==> src/rtl/pulse_debounce_edge.sv <==
// Synchronises and debounces a raw asynchronous input, emitting a one-cycle pulse on the selected accepted edge.
// Optional build macro GLITCH_COUNT_EN adds a saturating rejected-glitch counter (glitch_clr / glitch_cnt).
module pulse_debounce_edge #(
  parameter  int SYNC_STAGES     = 2,
  parameter  int DEBOUNCE_CYCLES = 4,
  localparam int CNT_W           = $clog2(DEBOUNCE_CYCLES + 1)
) (
  input  logic       clk,
  input  logic       rst_n,
  input  logic       raw_in,
  input  logic       enable,
  input  logic [1:0] edge_sel,
`ifdef GLITCH_COUNT_EN
  input  logic       glitch_clr,
  output logic [7:0] glitch_cnt,
`endif
  output logic       level,
  output logic       pulse,
  output logic       busy
);

  typedef enum logic [1:0] {
    IDLE_LOW   = 2'd0,
    CHECK_HIGH = 2'd1,
    IDLE_HIGH  = 2'd2,
    CHECK_LOW  = 2'd3
  } state_t;

  localparam logic [CNT_W-1:0] CNT_LAST = CNT_W'(DEBOUNCE_CYCLES - 1);

  logic [SYNC_STAGES-1:0] sync_p0;
  logic                   s_in;
  state_t                 state, state_nx;
  logic [CNT_W-1:0]       cnt, cnt_nx;
  logic                   acc_rise, acc_fall;
  logic                   pulse_nx;

  // Stage p0: synchroniser chain, only its last flop is seen by the FSM
  always_ff @(posedge clk or negedge rst_n) begin
    if (!rst_n) sync_p0 <= '0;
    else        sync_p0 <= {sync_p0[SYNC_STAGES-2:0], raw_in};
  end

  assign s_in = sync_p0[SYNC_STAGES-1];

  always_comb begin
    state_nx = state;
    cnt_nx   = cnt;
    acc_rise = 1'b0;
    acc_fall = 1'b0;
    unique case (state)
      IDLE_LOW: if (s_in) begin
        state_nx = CHECK_HIGH;
        cnt_nx   = CNT_W'(1);
      end
      CHECK_HIGH: if (!s_in) begin
        state_nx = IDLE_LOW;
        cnt_nx   = '0;
      end else if (cnt == CNT_LAST) begin
        state_nx = IDLE_HIGH;
        cnt_nx   = '0;
        acc_rise = 1'b1;
      end else begin
        cnt_nx = cnt + CNT_W'(1);
      end
      IDLE_HIGH: if (!s_in) begin
        state_nx = CHECK_LOW;
        cnt_nx   = CNT_W'(1);
      end
      CHECK_LOW: if (s_in) begin
        state_nx = IDLE_HIGH;
        cnt_nx   = '0;
      end else if (cnt == CNT_LAST) begin
        state_nx = IDLE_LOW;
        cnt_nx   = '0;
        acc_fall = 1'b1;
      end else begin
        cnt_nx = cnt + CNT_W'(1);
      end
      default: begin
        state_nx = IDLE_LOW;
        cnt_nx   = '0;
      end
    endcase
  end

  // Gate and edge selection are only consulted in the accept cycle
  assign pulse_nx = enable &&
                    ((acc_rise && (edge_sel == 2'b00 || edge_sel == 2'b10)) ||
                     (acc_fall && (edge_sel == 2'b01 || edge_sel == 2'b10)));

  // Stage p1: FSM state and registered outputs
  always_ff @(posedge clk or negedge rst_n) begin
    if (!rst_n) begin
      state <= IDLE_LOW;
      cnt   <= '0;
      level <= 1'b0;
      pulse <= 1'b0;
      busy  <= 1'b0;
    end else begin
      state <= state_nx;
      cnt   <= cnt_nx;
      pulse <= pulse_nx;
      busy  <= (state_nx == CHECK_HIGH) || (state_nx == CHECK_LOW);
      if (acc_rise)      level <= 1'b1;
      else if (acc_fall) level <= 1'b0;
    end
  end

`ifdef GLITCH_COUNT_EN
  logic reject;

  assign reject = ((state == CHECK_HIGH) && !s_in) || ((state == CHECK_LOW) && s_in);

  always_ff @(posedge clk or negedge rst_n) begin
    if (!rst_n)                             glitch_cnt <= 8'd0;
    else if (glitch_clr)                    glitch_cnt <= 8'd0;
    else if (reject && glitch_cnt != 8'hFF) glitch_cnt <= glitch_cnt + 8'd1;
  end
`endif

endmodule

==> config.mk <==
export PLATFORM = asap7
export DESIGN_NAME = pulse_debounce_edge
export DESIGN_NICKNAME = d
export VERILOG_FILES = /design/src/rtl/pulse_debounce_edge.sv
export SDC_FILE = /design/constraint.sdc
export NUM_CORES = 1
export LEC_CHECK = 0
export BUFFER_PORTS_ARGS = -buffer_cell BUFx2_ASAP7_75t_R
export CORE_ASPECT_RATIO = 1.25
export CORE_MARGIN = 0.5
export CORE_UTILIZATION = 25
export CORNER = BC
export DETAILED_ROUTE_END_ITERATION = 16
export PLACE_DENSITY = 0.48
export SYNTH_ARGS = -nofsm -noshare
export SYNTH_HDL_FRONTEND = slang
export SYNTH_SLANG_ARGS = --single-unit
==> constraint.sdc <==
# times in ps, capacitances in fF
create_clock -name clk -period 350 [get_ports clk]
set_input_delay 70 -clock clk [delete_from_list [all_inputs] [get_ports clk]]
set_output_delay 70 -clock clk [all_outputs]
set_load 10 [all_outputs]
==> asap7_excerpts/config.mk <==
# Excerpt of asap7/config.mk
# A value set with ?= is a default, which the design's own settings replace.
export DONT_USE_CELLS          = *x1p*_ASAP7* *xp*_ASAP7*
export DONT_USE_CELLS          += SDF* ICG*
export IO_PLACER_H             ?= M4
export IO_PLACER_V             ?= M5
export PLACE_DENSITY ?= 0.60
export MIN_ROUTING_LAYER       ?= M2
export MIN_CLK_ROUTING_LAYER   ?= M4
export MAX_ROUTING_LAYER       ?= M7
==> asap7_excerpts/tech.lef <==
# Excerpt of asap7/lef/asap7_tech_1x_201209.lef
LAYER M1
  TYPE ROUTING ;
  DIRECTION VERTICAL ;
  PITCH 0.036 ;
  WIDTH 0.018 ;
END M1
LAYER M2
  TYPE ROUTING ;
  DIRECTION HORIZONTAL ;
  WIDTH 0.018 ;
  PITCH 0.045 0.036 ;
END M2
LAYER M3
  TYPE ROUTING ;
  DIRECTION VERTICAL ;
  PITCH 0.036 ;
  WIDTH 0.018 ;
END M3
LAYER M4
  TYPE ROUTING ;
  DIRECTION HORIZONTAL ;
  PITCH 0.048 ;
  WIDTH 0.024 ;
END M4
LAYER M5
  TYPE ROUTING ;
  DIRECTION VERTICAL ;
  PITCH 0.048 ;
  WIDTH 0.024 ;
END M5
LAYER M6
  TYPE ROUTING ;
  DIRECTION HORIZONTAL ;
  PITCH 0.064 ;
  WIDTH 0.032 ;
END M6
LAYER M7
  TYPE ROUTING ;
  DIRECTION VERTICAL ;
  PITCH 0.064 ;
  WIDTH 0.032 ;
  TYPE ROUTING ;
  DIRECTION VERTICAL ;
END M7
# Excerpt of asap7/lef/asap7sc7p5t_28_R_1x_220121a.lef
SITE asap7sc7p5t
  CLASS CORE ;
  SIZE 0.054 BY 0.270 ;
END asap7sc7p5t
==> asap7_excerpts/setRC.tcl <==
# Excerpt of asap7/setRC.tcl
# Resistance in kohm and capacitance in fF, per um of wire. Final timing uses extracted values instead.
set_layer_rc -layer M2 -resistance 4.62311E-02 -capacitance 1.84542E-01
set_layer_rc -layer M3 -resistance 3.63251E-02 -capacitance 1.53955E-01
set_layer_rc -layer M4 -resistance 2.03083E-02 -capacitance 1.89434E-01
set_layer_rc -layer M5 -resistance 1.93005E-02 -capacitance 1.71593E-01
set_layer_rc -layer M6 -resistance 1.18619E-02 -capacitance 1.76146E-01
set_layer_rc -layer M7 -resistance 1.25311E-02 -capacitance 1.47030E-01
set_wire_rc -signal -resistance 3.23151E-02 -capacitance 1.73323E-01
set_wire_rc -clock -resistance 5.13971E-02 -capacitance 1.44549E-01
==> asap7_excerpts/cells.lib <==
/* An excerpt, not the whole library; the values are those that the flow read. Cells: for some kinds
   of gate, the type with the most total area after synthesis of run 1. Some cells of the worst
   setup path after layout of run 1 are included. Delay tables are given for some arcs of that path.
   Units and nominal conditions, the same in each file, are given once. Other cells, attributes and
   tables are omitted. */
/* asap7/lib/NLDM/asap7sc7p5t_AO_RVT_FF_nldm_211120.lib.gz */
library (asap7sc7p5t_AO_RVT_FF_nldm_211120) {
  delay_model : table_lookup;
  capacitive_load_unit (1,ff);
  leakage_power_unit : "1pW";
  time_unit : "1ps";
  voltage_unit : "1V";
  input_threshold_pct_fall : 50;
  input_threshold_pct_rise : 50;
  nom_temperature : 0;
  nom_voltage : 0.77;
  output_threshold_pct_fall : 50;
  output_threshold_pct_rise : 50;
  slew_lower_threshold_pct_fall : 10;
  slew_lower_threshold_pct_rise : 10;
  slew_upper_threshold_pct_fall : 90;
  slew_upper_threshold_pct_rise : 90;
  operating_conditions (PVT_0P77V_0C) {
    process : 1;
    temperature : 0;
    voltage : 0.77;
  }
  cell (AOI211x1_ASAP7_75t_R) {
    area : 0.17496;
    leakage_power () {
      value : 49.4074;
    }
    pin (Y) {
      direction : output;
      function : "(!A1 * !B * !C) + (!A2 * !B * !C)";
    }
    pin (A1) {
      direction : input;
      capacitance : 0.91577;
    }
    pin (A2) {
      direction : input;
      capacitance : 0.997;
    }
    pin (B) {
      direction : input;
      capacitance : 0.975073;
    }
    pin (C) {
      direction : input;
      capacitance : 1.05968;
    }
  }
}
/* asap7/lib/NLDM/asap7sc7p5t_INVBUF_RVT_FF_nldm_220122.lib.gz */
library (asap7sc7p5t_INVBUF_RVT_FF_nldm_211120) {
  lu_table_template (delay_template_7x7_x1) {
    variable_1 : input_net_transition;
    variable_2 : total_output_net_capacitance;
  }
  cell (INVx2_ASAP7_75t_R) {
    area : 0.05832;
    pin (Y) {
      direction : output;
      function : "!A";
      timing () {
        related_pin : "A";
        timing_sense : negative_unate;
        timing_type : combinational;
        cell_rise (delay_template_7x7_x1) {
          index_1 ("5, 10, 20, 40, 80, 160, 320");
          index_2 ("1.44, 2.88, 5.76, 11.52, 23.04, 46.08, 92.16");
          values ( \
            "4.89116, 6.83512, 10.7036, 18.2808, 33.4802, 63.7118, 124.294", \
            "6.27745, 8.52927, 12.3304, 19.9639, 35.1223, 65.3697, 125.889", \
            "8.25895, 11.2629, 15.8389, 23.4689, 38.5453, 68.7406, 129.233", \
            "10.978, 14.9511, 21.1601, 30.3434, 45.7047, 75.9444, 136.188", \
            "14.7425, 20.1642, 28.4331, 40.8575, 59.4439, 89.9515, 150.031", \
            "20.3441, 27.3995, 38.5863, 55.3843, 80.322, 117.479, 178.268", \
            "28.7247, 38.2065, 52.6754, 75.2637, 109.333, 159.068, 234.122" \
          );
        }
      }
    }
    pin (A) {
      direction : input;
      capacitance : 1.32045;
    }
  }
}
/* asap7/lib/NLDM/asap7sc7p5t_SIMPLE_RVT_FF_nldm_211120.lib.gz */
library (asap7sc7p5t_SIMPLE_RVT_FF_nldm_250407) {
  cell (OR3x1_ASAP7_75t_R) {
    area : 0.08748;
    cell_leakage_power : 72.8067;
    leakage_power () {
      value : 72.8067;
    }
    pin (Y) {
      direction : output;
      function : "(A) + (B) + (C)";
    }
    pin (A) {
      direction : input;
      capacitance : 0.653695;
    }
    pin (B) {
      direction : input;
      capacitance : 0.613187;
    }
    pin (C) {
      direction : input;
      capacitance : 0.646268;
    }
  }
}
/* asap7/lib/NLDM/asap7sc7p5t_SEQ_RVT_FF_nldm_220123.lib */
library (asap7sc7p5t_SEQ_RVT_FF_nldm_220123) {
  lu_table_template (delay_template_7x7) {
    variable_1 : input_net_transition;
    variable_2 : total_output_net_capacitance;
  }
  cell (DFFASRHQNx1_ASAP7_75t_R) {
    area : 0.37908;
    leakage_power () {
      value : 190.671;
    }
    pin (QN) {
      direction : output;
      function : "IQN";
      timing () {
        related_pin : "CLK";
        timing_sense : non_unate;
        timing_type : rising_edge;
        cell_fall (delay_template_7x7) {
          index_1 ("5, 10, 20, 40, 80, 160, 320");
          index_2 ("0.72, 1.44, 2.88, 5.76, 11.52, 23.04, 46.08");
          values ( \
            "36.5224, 40.4407, 46.7566, 56.3899, 71.9257, 99.6584, 153.253", \
            "38.0546, 41.9779, 48.2945, 57.9249, 73.4601, 101.169, 154.744", \
            "40.8568, 44.7739, 51.0991, 60.73, 76.2625, 103.966, 157.508", \
            "45.0069, 48.9207, 55.2367, 64.8754, 80.4174, 108.155, 161.747", \
            "50.5199, 54.4289, 60.7485, 70.3828, 85.9414, 113.695, 167.257", \
            "57.7569, 61.6462, 67.9493, 77.5765, 93.1119, 120.851, 174.49", \
            "66.8251, 70.6945, 76.9778, 86.5942, 102.135, 129.85, 183.41" \
          );
        }
      }
    }
    pin (CLK) {
      direction : input;
      capacitance : 0.503152;
    }
    pin (D) {
      direction : input;
      capacitance : 0.623429;
    }
    pin (RESETN) {
      direction : input;
      capacitance : 0.802909;
    }
    pin (SETN) {
      direction : input;
      capacitance : 1.16446;
    }
    ff (IQN,IQNN) {
      clear : "!SETN";
      clocked_on : "CLK";
      next_state : "!D";
      preset : "!RESETN";
    }
  }
}
# --- Word level (Yosys, flattened, before mapping) ---
# Index checks and enable logic that the tools add are counted.
word_totals:
  ff_bits: 10
  output_inout_bits: 3
  in_bits: 6
op_classes:
  n_mux: 20
  eq_ne: 10
  reduce_logical: 11
  addsub: 1
ops:
  columns: ["cell", "n"]
  rows:
  - ["$mux W3", 5]
  - ["$mux W2", 6]
  - ["$pmux W3 S4", 1]
  - ["$eq A2 B2 Y1 const B", 4]
  - ["$pmux W2 S4", 1]
  - ["$mux W1", 7]
  - ["$eq A2 B1 Y1 const B", 3]
  - ["$logic_not A2 Y1", 2]
  - ["$logic_or A1 B1 Y1", 4]
  - ["$ne A2 B2 Y1 const B", 2]
  - ["$add A3 B1 Y3 const B", 1]
  - ["$eq A3 B2 Y1 const B", 1]
  - ["$logic_and A1 B1 Y1", 3]
  - ["$reduce_and A2 Y1", 1]
  - ["$reduce_bool A2 Y1", 1]

# --- Logic depth before layout (Yosys ltp) ---
# Gate-level depths: netlist of run 1.
logic_depth:
  depth_word: 7
  mapped_depth: 3
  depth_no_buf: 3

# --- Worst setup path after synthesis of run 1 ---
# No wires, ideal clock.
synth_timing:
  kind: "register to output"
  from: "register busy"
  to: "output port busy"
  n_path_buf: 0
  path_stages_with_launch: 2
  path_slack_ps: 200.2
  arrival_time_ps: 79.8
  path_cell_list: "DFFASRHQNx1 > INVx2"
synth_lines:
  columns: ["element", "line_no", "rtl"]
  rows:
  - ["start, declared", "19", "output logic busy"]
  - ["start signal, assigned", "104", "busy <= (state_nx == CHECK_HIGH) || (state_nx == CHECK_LOW);"]
# No word-level cell between the ends.

# --- Worst setup path after layout of run 1 ---
layout_timing:
  from: "register busy"
  to: "output port busy"
# No word-level cell between the ends.

# --- The excerpt's cells in the synthesized netlist of run 1 ---
synth_cells_by_type:
  columns: ["cell", "n", "total_area_um2"]
  rows:
  - ["DFFASRHQNx1", 9, 3.412]
  - ["OR3x1", 5, 0.437]
  - ["AOI211x1", 2, 0.350]
  - ["INVx2", 1, 0.058]
  - ["other types (14)", 25, 2.289]
  - ["total", 42, 6.546]

# --- Cell delays on the worst setup path of the routed design of run 1 ---
# With extracted wires. A load is pins plus wire; the timer also models wire resistance, so a delay can differ from the table's value at that load.
layout_launch:
  kind: "register to output"
  launch_clk_at_ps: 28.2
layout_arcs:
  columns: ["cell", "pins", "edge_in_out", "input_wire_delay_ps", "input_slew_ps", "fanout", "load_fF", "cell_delay_ps", "out_arrival_ps"]
  rows:
  - ["DFFASRHQNx1", "CLK to QN", "rise to fall", 0.0, 12.8, 6, 4.91, 55.7, 83.9]
  - ["INVx2", "A to Y", "fall to rise", 0.2, 38.5, 5, 3.45, 15.7, 99.8]
  - ["BUFx2", "A to Y", "rise to rise", 0.4, 19.9, 1, 10.06, 28.8, 129.0]
layout_path_end:
  arrival_time_ps: 129.8
  required_time_ps: 280.0
  path_slack_ps: 150.2

==> results of run 1 <==
-- kinds of logic after synthesis --
kind of cell	count (synthesis)
DFF	9
buffers and inverters	8
AOI/OAI and AO/OA	4
and+or+nand+nor	16
other	1
xor gates and xnor gates	4
-- path summary, 6_finish.rpt --
check                                      from                    to  cells after the start
max                              busy$_DFF_PN0_                  busy                      2
min                        sync_p0[0]$_DFF_PN0_  sync_p0[1]$_DFF_PN0_                      1
max reg2reg                sync_p0[1]$_DFF_PN0_    cnt[2]$_DFFE_PN0P_                      3
min reg2reg                sync_p0[0]$_DFF_PN0_  sync_p0[1]$_DFF_PN0_                      1
max in group asynchronous                 rst_n       pulse$_DFF_PN0_                      1
min in group asynchronous                 rst_n    cnt[2]$_DFFE_PN0P_                      1
-- report_power, final --
group / internal, mW / switching, mW / leakage (nW) / total, mW
logic: 0.0302 / 0.0325 / 2.41 / 0.0627
registers: 0.0446 / 0.0167 / 1.01 / 0.0614
clock network: 0.0151 / 0.0133 / 0.174 / 0.0284
-- area by class of cell --
class	instances	area, um2	area share
clock buffers	4	0.2916	0.03241
inverters	8	0.3645	0.04052
multi-input cells	24	2.726	0.3031
flip-flops and latches	9	3.412	0.3793
well taps	42	1.225	0.1361
tie cells	9	0.3937	0.04376
repair buffers	8	0.5832	0.06483
-- routing by layer --
metal	up-vias	global-route usage	wire length (um)
M7	-	0	0
M6	0	0	0
M5	0	0.02680	4
M4	10	0.01951	9
M3	20	0.07315	50
M2	225	0.07386	32
M1	168	-	-
-- cells in the final DEF (no fill, tap or decap) --
master	netlist	routed
DFFASRHQNx1_ASAP7_75t_R	9	9
INVx2_ASAP7_75t_R	1	1
AOI211x1_ASAP7_75t_R	2	2
OA21x2_ASAP7_75t_R	1	1
AND5x1_ASAP7_75t_R	1	1
AND2x2_ASAP7_75t_R	2	2
AOI21x1_ASAP7_75t_R	1	1
XOR2x2_ASAP7_75t_R	1	1
XNOR2x1_ASAP7_75t_R	1	1
TIEHIx1_ASAP7_75t_R	1	9
OR4x1_ASAP7_75t_R	2	2
AND4x1_ASAP7_75t_R	1	1
XNOR2x2_ASAP7_75t_R	2	2
OR3x1_ASAP7_75t_R	5	5
OR5x1_ASAP7_75t_R	1	1
INVx1_ASAP7_75t_R	7	7
NAND2x1_ASAP7_75t_R	3	3
NOR2x1_ASAP7_75t_R	1	1
BUFx2_ASAP7_75t_R	0	12
-- state kept, by name (all words and copies together) (netlist names) --
name	cells
level	1
cnt	3
pulse	1
sync_p0	2
state	1
busy	1
-- critical path, cell delays in order, from the launching register on --
cell and delay (ps):
DFFASRHQNx1_ASAP7_75t_R 56, INVx2_ASAP7_75t_R 16, BUFx2_ASAP7_75t_R 29
-- stage by stage --
step,hold slack [ps],total power [mW],setup WS (ps),cells,cell area (um2)
3_5_place_dp,32.89,0.1249,182.9,100,8.704
6_report,31.38,0.1525,150.2,104,8.996
3_3_place_gp,31.74,0.1249,183.7,100,8.704
4_1_cts,31.79,0.1536,150.3,104,8.996
5_1_grt,32.63,0.1579,145.8,104,8.996
2_1_floorplan,30.83,0.1148,200.2,50,6.896
==> results.md, run 1 <==
| Result | Reported |
| --- | --- |
| Unrepaired setup endpoints after global routing | no |
| Synthesized-area fraction occupied by ao, oa, aoi and oai cells | 0.08686 |
| DRT Wirelength | 96 um |
| Floorplan die height | 6.720 um |
| Maxcap violations | 0 |
| First-pass GRT wire length | 159 um |
| Final HPWL DP | 77.40 um |
| Number of core rows | 21 |
| Nature of the critical path endpoint | output port |
| Critical path class | reg -> out |
| Period utilization | 0.5708 |
| Final max-slew violation count | 0 |
| CTS clock-pin slew for the worst setup and hold paths | 13 ps |
| CP Data Required Time | 280 ps |
| Via-per-instance ratio | 4.067 |
| Number of warnings issued by yosys | 1 |
| Clock latency on the worst-skew pair | 28 ps |
| Post-Syn Area per Cell | 0.1559 um2 |
| CTS tree | done |
| Run status | complete, no violations |
| Fraction of layout cells with a size suffix above 1 | 0.3065 |
| Highest net fanout along the worst path | 6 |
| Overall Global Routing Usage | 0.03885 |
| Sequential area share after synthesis | 0.5212 |
| Cell area power density | 16950 mW/mm2 |
| Synthesized-area fraction occupied by adder cells | 0 |
| Fraction of synthesized cell area in xor and xnor cells | 0.1002 |
| Maximum VDD drop | 3515 uV |
| Clock tree skew after final layout | 1.330 ps |
| Utilization after layout | 0.3498 |
| Last weighted congestion value of the routability-driven placer | 0.4785 |
| Simple-gate portion of the synthesized area | 0.2294 |
| Post-synthesis instance total | 42 |
| Largest cells by area after synthesis | DFFASRHQNx1_ASAP7_75t_R, OR3x1_ASAP7_75t_R, AOI211x1_ASAP7_75t_R |
| Async SR Flop Fraction | 1.000 |
| Post-synthesis cell type count | 18 |
| Combinational family with the most area after synthesis | simple AND/OR/NAND/NOR gates |
| Number of DRC violations after detailed-routing iteration 0 | 0 |
| Data arrival time of the critical path | 130 ps |
| Post-detailed-route wirelength per cell | 0.9231 um |
| CTS Root Buffer Type | BUFx2_ASAP7_75t_R |
| Setup Viol. Count Final | 0 |
| Ranking of synthesized cells by instance count | DFFASRHQNx1_ASAP7_75t_R, INVx1_ASAP7_75t_R, OR3x1_ASAP7_75t_R, NAND2x1_ASAP7_75t_R |
| Actual slew at the worst max-slew pin | 48.29 ps |
| Antenna-violating nets left | 0 |
| Via Count | 423 |
| Max Buffers Root-to-Sink | 2 |
| Cell type contributing the most total cell area after synthesis | DFFASRHQNx1_ASAP7_75t_R |
| Number of global-route vias before repair | 399 |
| Number of detailed-route iterations in the first pass | 1 |
| Post-cts resize count | 0 |
| CTS Buf Count | 3 |
| Starting Density | 0.2545 |
| I/O pins | 9 |
| Launching element type of the critical path | register |
| Slew Limit Headroom | 0.8491 |
| Antenna diode instance count | 0 |
| Number of buffers inserted to repair setup after CTS | 0 |
| DR DRC count | 0 |
| Placeable core area | 25.72 um2 |
| Number of I/O port buffers | 8 |
| Setup slack of the most critical reg-to-reg path | 211 ps |
| DIE AREA | 37.47 um2 |
| Clock H-tree levels | 1 |
| Summed negative setup slack over all endpoints | 0 ps |
| Lkg Pwr | 3.588 nW |
| Clock sink count | 9 |
| Fraction of post-synthesis cell area in the top cell type by area | 0.5212 |
| Area delta synth->final | 37.43% |
| Total of hold buffers inserted after clock tree synthesis | 0 |
| Fin nets | 69 |
| Congestion Overflow GR | 0 |
| Class of the tightest hold or removal check | reg -> reg |
| Die width | 5.576 um |
| Maximum number of pins on one net before global-route repair | 10 |
| Minimum clock period after layout | 199.8 ps |
| Post-synthesis instance area | 6.546 um2 |
| Hold violation count in the final report | 0 |
| Filler Cells Inserted | 136 |
| Flip-flop cell with the highest count after synthesis | DFFASRHQNx1_ASAP7_75t_R |
| Total of flip-flops plus latches after synthesis | 9 |
| Peak clock frequency supported by timing | 5006 MHz |
| Most common cell in the netlist | DFFASRHQNx1_ASAP7_75t_R |
Power figures use the tool's default switching activity.
==> run 2, diff against run 1 <==
Settings changed: PLACE_DENSITY 0.48 to 0.49.
Clock period 350 ps to 183 ps, I/O delays scaled along.
==> results.md, run 2 (same netlist as run 1, synthesis figures left out) <==
| Result | Reported |
| --- | --- |
| Number of DRC violations after detailed-routing iteration 0 | 9 |
| Worst R2R Start | sync_p0[1]$_DFF_PN0_ |
| Max Buffers Root-to-Sink | 2 |
| CTS Root Buffer Type | BUFx2_ASAP7_75t_R |
| Final Instance Count excl. Fillers | 104 |
| Post-placement cell count | 100 |
| Slew Limit Headroom | 0.8524 |
| Actual slew at the worst max-slew pin | 47.22 ps |
| Critical path class | reg -> out |
| Highest net fanout along the worst path | 6 |
| Final Worst Setup Slack | 15.30 ps |
| I/O pins | 9 |
| Delay-heaviest family, CP | flip-flops |
| Congestion Overflow GR | 0 |
| DRT Wirelength | 94 um |
| Starting Density | 0.2545 |
| Hold violation count in the final report | 0 |
| CP Data Required Time | 146 ps |
| Final max-slew violation count | 0 |
| Class of the tightest hold or removal check | in -> async |
| Cell area power density | 32460 mW/mm2 |
| DR DRC count | 0 |
| Number of I/O port buffers | 8 |
| Data arrival time of the critical path | 131 ps |
| Source of the critical timing path | busy$_DFF_PN0_ |
| Hold slack | 5.074 ps |
| Summed negative setup slack over all endpoints | 0 ps |
| Fraction of layout cells with a size suffix above 1 | 0.3065 |
| Number of detailed-route iterations in the first pass | 3 |
| Number of global-route vias before repair | 430 |
| Die width | 5.576 um |
| Fin nets | 69 |
| Unrepaired setup endpoints after global routing | no |
| Commonest cells after routing, fill and taps aside | BUFx2_ASAP7_75t_R, DFFASRHQNx1_ASAP7_75t_R, TIEHIx1_ASAP7_75t_R |
| Total of hold buffers inserted after clock tree synthesis | 0 |
| Via-per-instance ratio | 4.000 |
| Minimum clock period after layout | 167.7 ps |
| Period utilization | 0.9164 |
| Nature of the critical path endpoint | output port |
| Filler Cells Inserted | 135 |
| Floorplan die height | 6.720 um |
| Clock latency on the worst-skew pair | 29 ps |
| Combined flip-flop and latch cell area | 3.412 um2 |
| Area delta synth->final | 37.43% |
| Number of buffers inserted to repair setup after CTS | 0 |
| Post-detailed-route wirelength per cell | 0.9038 um |
| Clock tree skew after final layout | 1.657 ps |
| Most common cell after layout, fill and taps aside | BUFx2_ASAP7_75t_R |
| DIE AREA | 37.47 um2 |
| Placeable core area | 25.72 um2 |
| Worst setup slack before clock tree synthesis | 47.04 ps |
| Clock H-tree levels | 1 |
| Final HPWL DP | 75.80 um |
| Maximum number of pins on one net before global-route repair | 10 |
| Antenna diode instance count | 0 |
| Antenna-violating nets left | 0 |
| Slowest Stage Delay on Critical Path | 56 ps |
| M2 Wirelength | 36 um |
| Setup Viol. Count Final | 0 |
| Post-cts resize count | 0 |
| Amount of wire on M3 after detailed routing | 45 um |
| Maximum VDD drop | 6095 uV |
| Peak clock frequency supported by timing | 5963 MHz |
| Area of combinational cells with multiple inputs | 2.726 um2 |
| Last weighted congestion value of the routability-driven placer | 0.4722 |
| Routed wl M4 | 8 um |
| Maxcap violations | 0 |
| Number of flip-flops under the largest register name | 3 |
| Number of core rows | 21 |
| Run status | complete, no violations |
| Buffering stage count on the worst path with inverters included | 2 |
| Lkg Pwr | 3.588 nW |
| Overall Global Routing Usage | 0.03782 |
| Critical path cell sequence | INVx2, BUFx2 |
| Registers with the highest flip-flop counts | cnt (3), sync_p0 (2) |
| First-pass GRT wire length | 162 um |
| CTS Buf Count | 3 |
| Launching element type of the critical path | register |
| Register with the most flip-flops | cnt |
| Overall power after layout | 292.0 uW |
| Clock sink count | 9 |
| Via Count | 416 |
| CP max stage cell | DFFASRHQNx1_ASAP7_75t_R |
| CTS tree | done |
| CTS clock-pin slew for the worst setup and hold paths | 13 ps |
-- run 2: per-layer routing --
| layer | global-route usage | part of all wire |
|---|---|---|
| M2 | 0.07745 | 0.38 |
| M3 | 0.07315 | 0.48 |
| M4 | 0.01463 | 0.085 |
| M5 | 0.02192 | 0.032 |
| M6 | 0 | 0 |
| M7 | 0 | 0 |
-- run 2: worst paths after layout --
| path | end | slack [ps] | depth (start not counted) |
|---|---|---|---|
| setup / recovery | busy | 15 | 2 |
| hold / removal | cnt[0]$_DFFE_PN0P_ | 5 | 1 |
| setup reg to reg | cnt[2]$_DFFE_PN0P_ | 45 | 3 |
| hold reg to reg | sync_p0[1]$_DFF_PN0_ | 32 | 1 |
| max in group asynchronous | pulse$_DFF_PN0_ | 167 | 1 |
| min in group clk | sync_p0[0]$_DFF_PN0_ | 6 | 1 |
-- run 2: where the power goes --
group / internal, mW / switching, mW / leakage (nW)
Sequential: 0.0853 / 0.0319 / 1.01
Clock: 0.0289 / 0.0260 / 0.174
Combinational: 0.0577 / 0.0621 / 2.41
Total: 0.172 / 0.120 / 3.59
-- run 2: cell type report --
class                      instances  share of cell area
sequential                         9              0.3793
clock buffer                       4             0.03241
multi-input combinational         24              0.3031
tap                               42              0.1361
timing repair buffer               8             0.06483
tie                                9             0.04376
inverter                           8             0.04052
-- run 2: worst register-to-register path: cells and delay by family (launching register included) --
kind | cells | stage delay [ps]
AND/OR/NAND/NOR | 2 | 39
XOR/XNOR | 1 | 27
flip-flops | 1 | 60
-- run 2: per-stage QoR --
stage | utilization | instance area [um2]
floorplan | - | 6.896
global placement | 0.3384 | 8.704
detailed placement | 0.3384 | 8.704
CTS | 0.3498 | 8.996
global route | 0.3498 | 8.996
finish | 0.3498 | 8.996
==> run 3, diff against run 2 <==
Settings changed: CORE_ASPECT_RATIO 1.25 to unset, CTS_BUF_LIST set to BUFx4_ASAP7_75t_R, GPL_TIMING_DRIVEN set to 0.
==> results.md, run 3 (same netlist as run 1, synthesis figures left out) <==
| Result | Reported |
| --- | --- |
| Number of core rows | 18 |
| Hold violation count in the final report | 7 |
| Clock network fraction of design power | 0.248 |
| Number of buffers inserted to repair setup after CTS | 0 |
| Peak clock frequency supported by timing | 5737 MHz |
| Number of DRC violations after detailed-routing iteration 0 | 5 |
| Maximum number of pins on one net before global-route repair | 10 |
| Last weighted congestion value of the routability-driven placer | 0.4774 |
| Class of the tightest hold or removal check | in -> async |
| Net Switching | 122.3 uW |
| Part of the power in registers | 0.373 |
| Setup Viol. Count Final | 0 |
| GRT busiest layer | M2 |
| Via-per-instance ratio | 4.273 |
| Actual slew at the worst max-slew pin | 49.01 ps |
| Internal | 195.4 uW |
| Summed area of non-filler cells in the final layout | 9.010 um2 |
| M4 global-route usage | 0.01777 |
| Final HPWL DP | 76.90 um |
| Worst setup slack before clock tree synthesis | 44.59 ps |
| Violations in the final reports | hold timing |
| Number of I/O port buffers | 8 |
| Max Buffers Root-to-Sink | 2 |
| Placeable core area | 24.67 um2 |
| Worst R2R Start | sync_p0[1]$_DFF_PN0_ |
| Unrepaired setup endpoints after global routing | no |
| Starting Density | 0.2654 |
| DRT Wirelength | 102 um |
| First-pass GRT wire length | 169 um |
| Clock latency on the worst-skew pair | 35 ps |
| CTS clock-pin slew for the worst setup and hold paths | 11 ps |
| Slew Limit Headroom | 0.8469 |
| Antenna diode instance count | 0 |
| Number of global-route vias before repair | 389 |
| Switching share of total power | 0.3850 |
| Area delta synth->final | 37.65% |
| Highest net fanout along the worst path | 6 |
| M3 track demand over resource in global routing | 0.06859 |
| Reg2reg path depth | 3 |
| Commonest cells after routing, fill and taps aside | DFFASRHQNx1_ASAP7_75t_R, TIEHIx1_ASAP7_75t_R, BUFx2_ASAP7_75t_R |
| Buffering stage count on the worst path with inverters included | 2 |
| Number of detailed-route iterations in the first pass | 3 |
| Gate power share | 0.379 |
| Filler Cells Inserted | 141 |
| Total of hold buffers inserted after clock tree synthesis | 0 |
| Clock H-tree levels | 1 |
| Summed negative setup slack over all endpoints | 0 ps |
| R2R Path End | cnt[2]$_DFFE_PN0P_ |
| Fin nets | 70 |
| Lkg Pwr | 3.762 nW |
| Critical path cell sequence | INVx2, BUFx2 |
| Number of flip-flops under the largest register name | 3 |
| Die width | 6.117 um |
| Nature of the critical path endpoint | output port |
| Post-placement cell count | 94 |
| Cell area after placement | 8.529 um2 |
| CP max stage cell | DFFASRHQNx1_ASAP7_75t_R |
| Registers with the highest flip-flop counts | cnt (3), sync_p0 (2) |
| Final Worst Setup Slack | 8.682 ps |
| Area of combinational cells with multiple inputs | 2.726 um2 |
| CP Data Required Time | 146 ps |
| Critical path class | reg -> out |
| Combined flip-flop and latch cell area | 3.412 um2 |
| Cell area power density | 35260 mW/mm2 |
| Final Instance Count excl. Fillers | 99 |
| DIE AREA | 37.42 um2 |
| CTS Buf Count | 3 |
| Launching element type of the critical path | register |
| Register with the most flip-flops | cnt |
| Via Count | 423 |
| CTS tree | done |
| I/O pins | 9 |
| Period utilization | 0.9526 |
| Antenna-violating nets left | 0 |
| Final max-slew violation count | 0 |
| DR DRC count | 0 |
| Clock sink count | 9 |
| Post-cts resize count | 0 |
| Maxcap violations | 0 |
| Delay-heaviest family, CP | flip-flops |
| Hold slack | -0.3529 ps |
| CTS Root Buffer Type | BUFx4_ASAP7_75t_R |
| Minimum clock period after layout | 174.3 ps |
| Slowest Stage Delay on Critical Path | 56 ps |
| Number of cells on the critical path | 2 |
| Congestion Overflow GR | 0 |
| Utilization after layout | 0.3652 |
| Floorplan die height | 6.117 um |
| Data arrival time of the critical path | 138 ps |
| Post-detailed-route wirelength per cell | 1.030 um |
| Fraction of layout cells with a size suffix above 1 | 0.3175 |
| Clock tree skew after final layout | 0.9075 ps |
| Overall Global Routing Usage | 0.04005 |
| Maximum VDD drop | 7434 uV |
| Setup slack of the most critical reg-to-reg path | 43 ps |
| Global routing usage on M2 | 0.09142 |
| Run status | finished, violations left |
-- run 3: worst max path at each step --
| stage | start | to | slack, ps |
|---|---|---|---|
| after floorplan | sync_p0[1]$_DFF_PN0_ | cnt[2]$_DFFE_PN0P_ | 51 |
| after global placement | sync_p0[1]$_DFF_PN0_ | cnt[2]$_DFFE_PN0P_ | 44 |
| after detailed placement | sync_p0[1]$_DFF_PN0_ | cnt[2]$_DFFE_PN0P_ | 45 |
| after CTS | busy$_DFF_PN0_ | busy | 9 |
| after global routing | busy$_DFF_PN0_ | busy | 5 |
| final | busy$_DFF_PN0_ | busy | 9 |
-- run 3: worst reg2reg max path, stage delays in order (launching register included) --
cell,delay [ps]
DFFASRHQNx1_ASAP7_75t_R,60
XNOR2x1_ASAP7_75t_R,28
OR4x1_ASAP7_75t_R,30
NAND2x1_ASAP7_75t_R,9
-- run 3: per-stage QoR --
stage | total power [mW] | hold slack, ps
CTS | 0.3186 | 0.1878
global route | 0.3277 | 0.9538
global placement | 0.2395 | 31.46
finish | 0.3177 | -0.3529
floorplan | 0.2196 | 19.70
detailed placement | 0.2401 | 31.83
-- run 3: power by group through the flow --
stage | Sequential, mW | Combinational, mW | Clock [mW]
floorplan | 0.116 | 0.104 | 0
global placement | 0.120 | 0.120 | 0
detailed placement | 0.120 | 0.120 | 0
CTS | 0.119 | 0.121 | 0.0795
global route | 0.120 | 0.126 | 0.0818
finish | 0.119 | 0.120 | 0.0788
-- run 3: area by class of cell --
type,count,share of cell area
flip-flops and latches,9,0.3786
multi-input cells,24,0.3026
well taps,36,0.1165
repair buffers,9,0.07282
clock buffers,4,0.04531
tie cells,9,0.04369
inverters,8,0.04045
-- run 3: routing by layer --
metal,up-vias,routed length (um)
M7,-,0
M6,0,0
M5,0,4
M4,9,6
M3,12,47
M2,231,44
M1,171,-
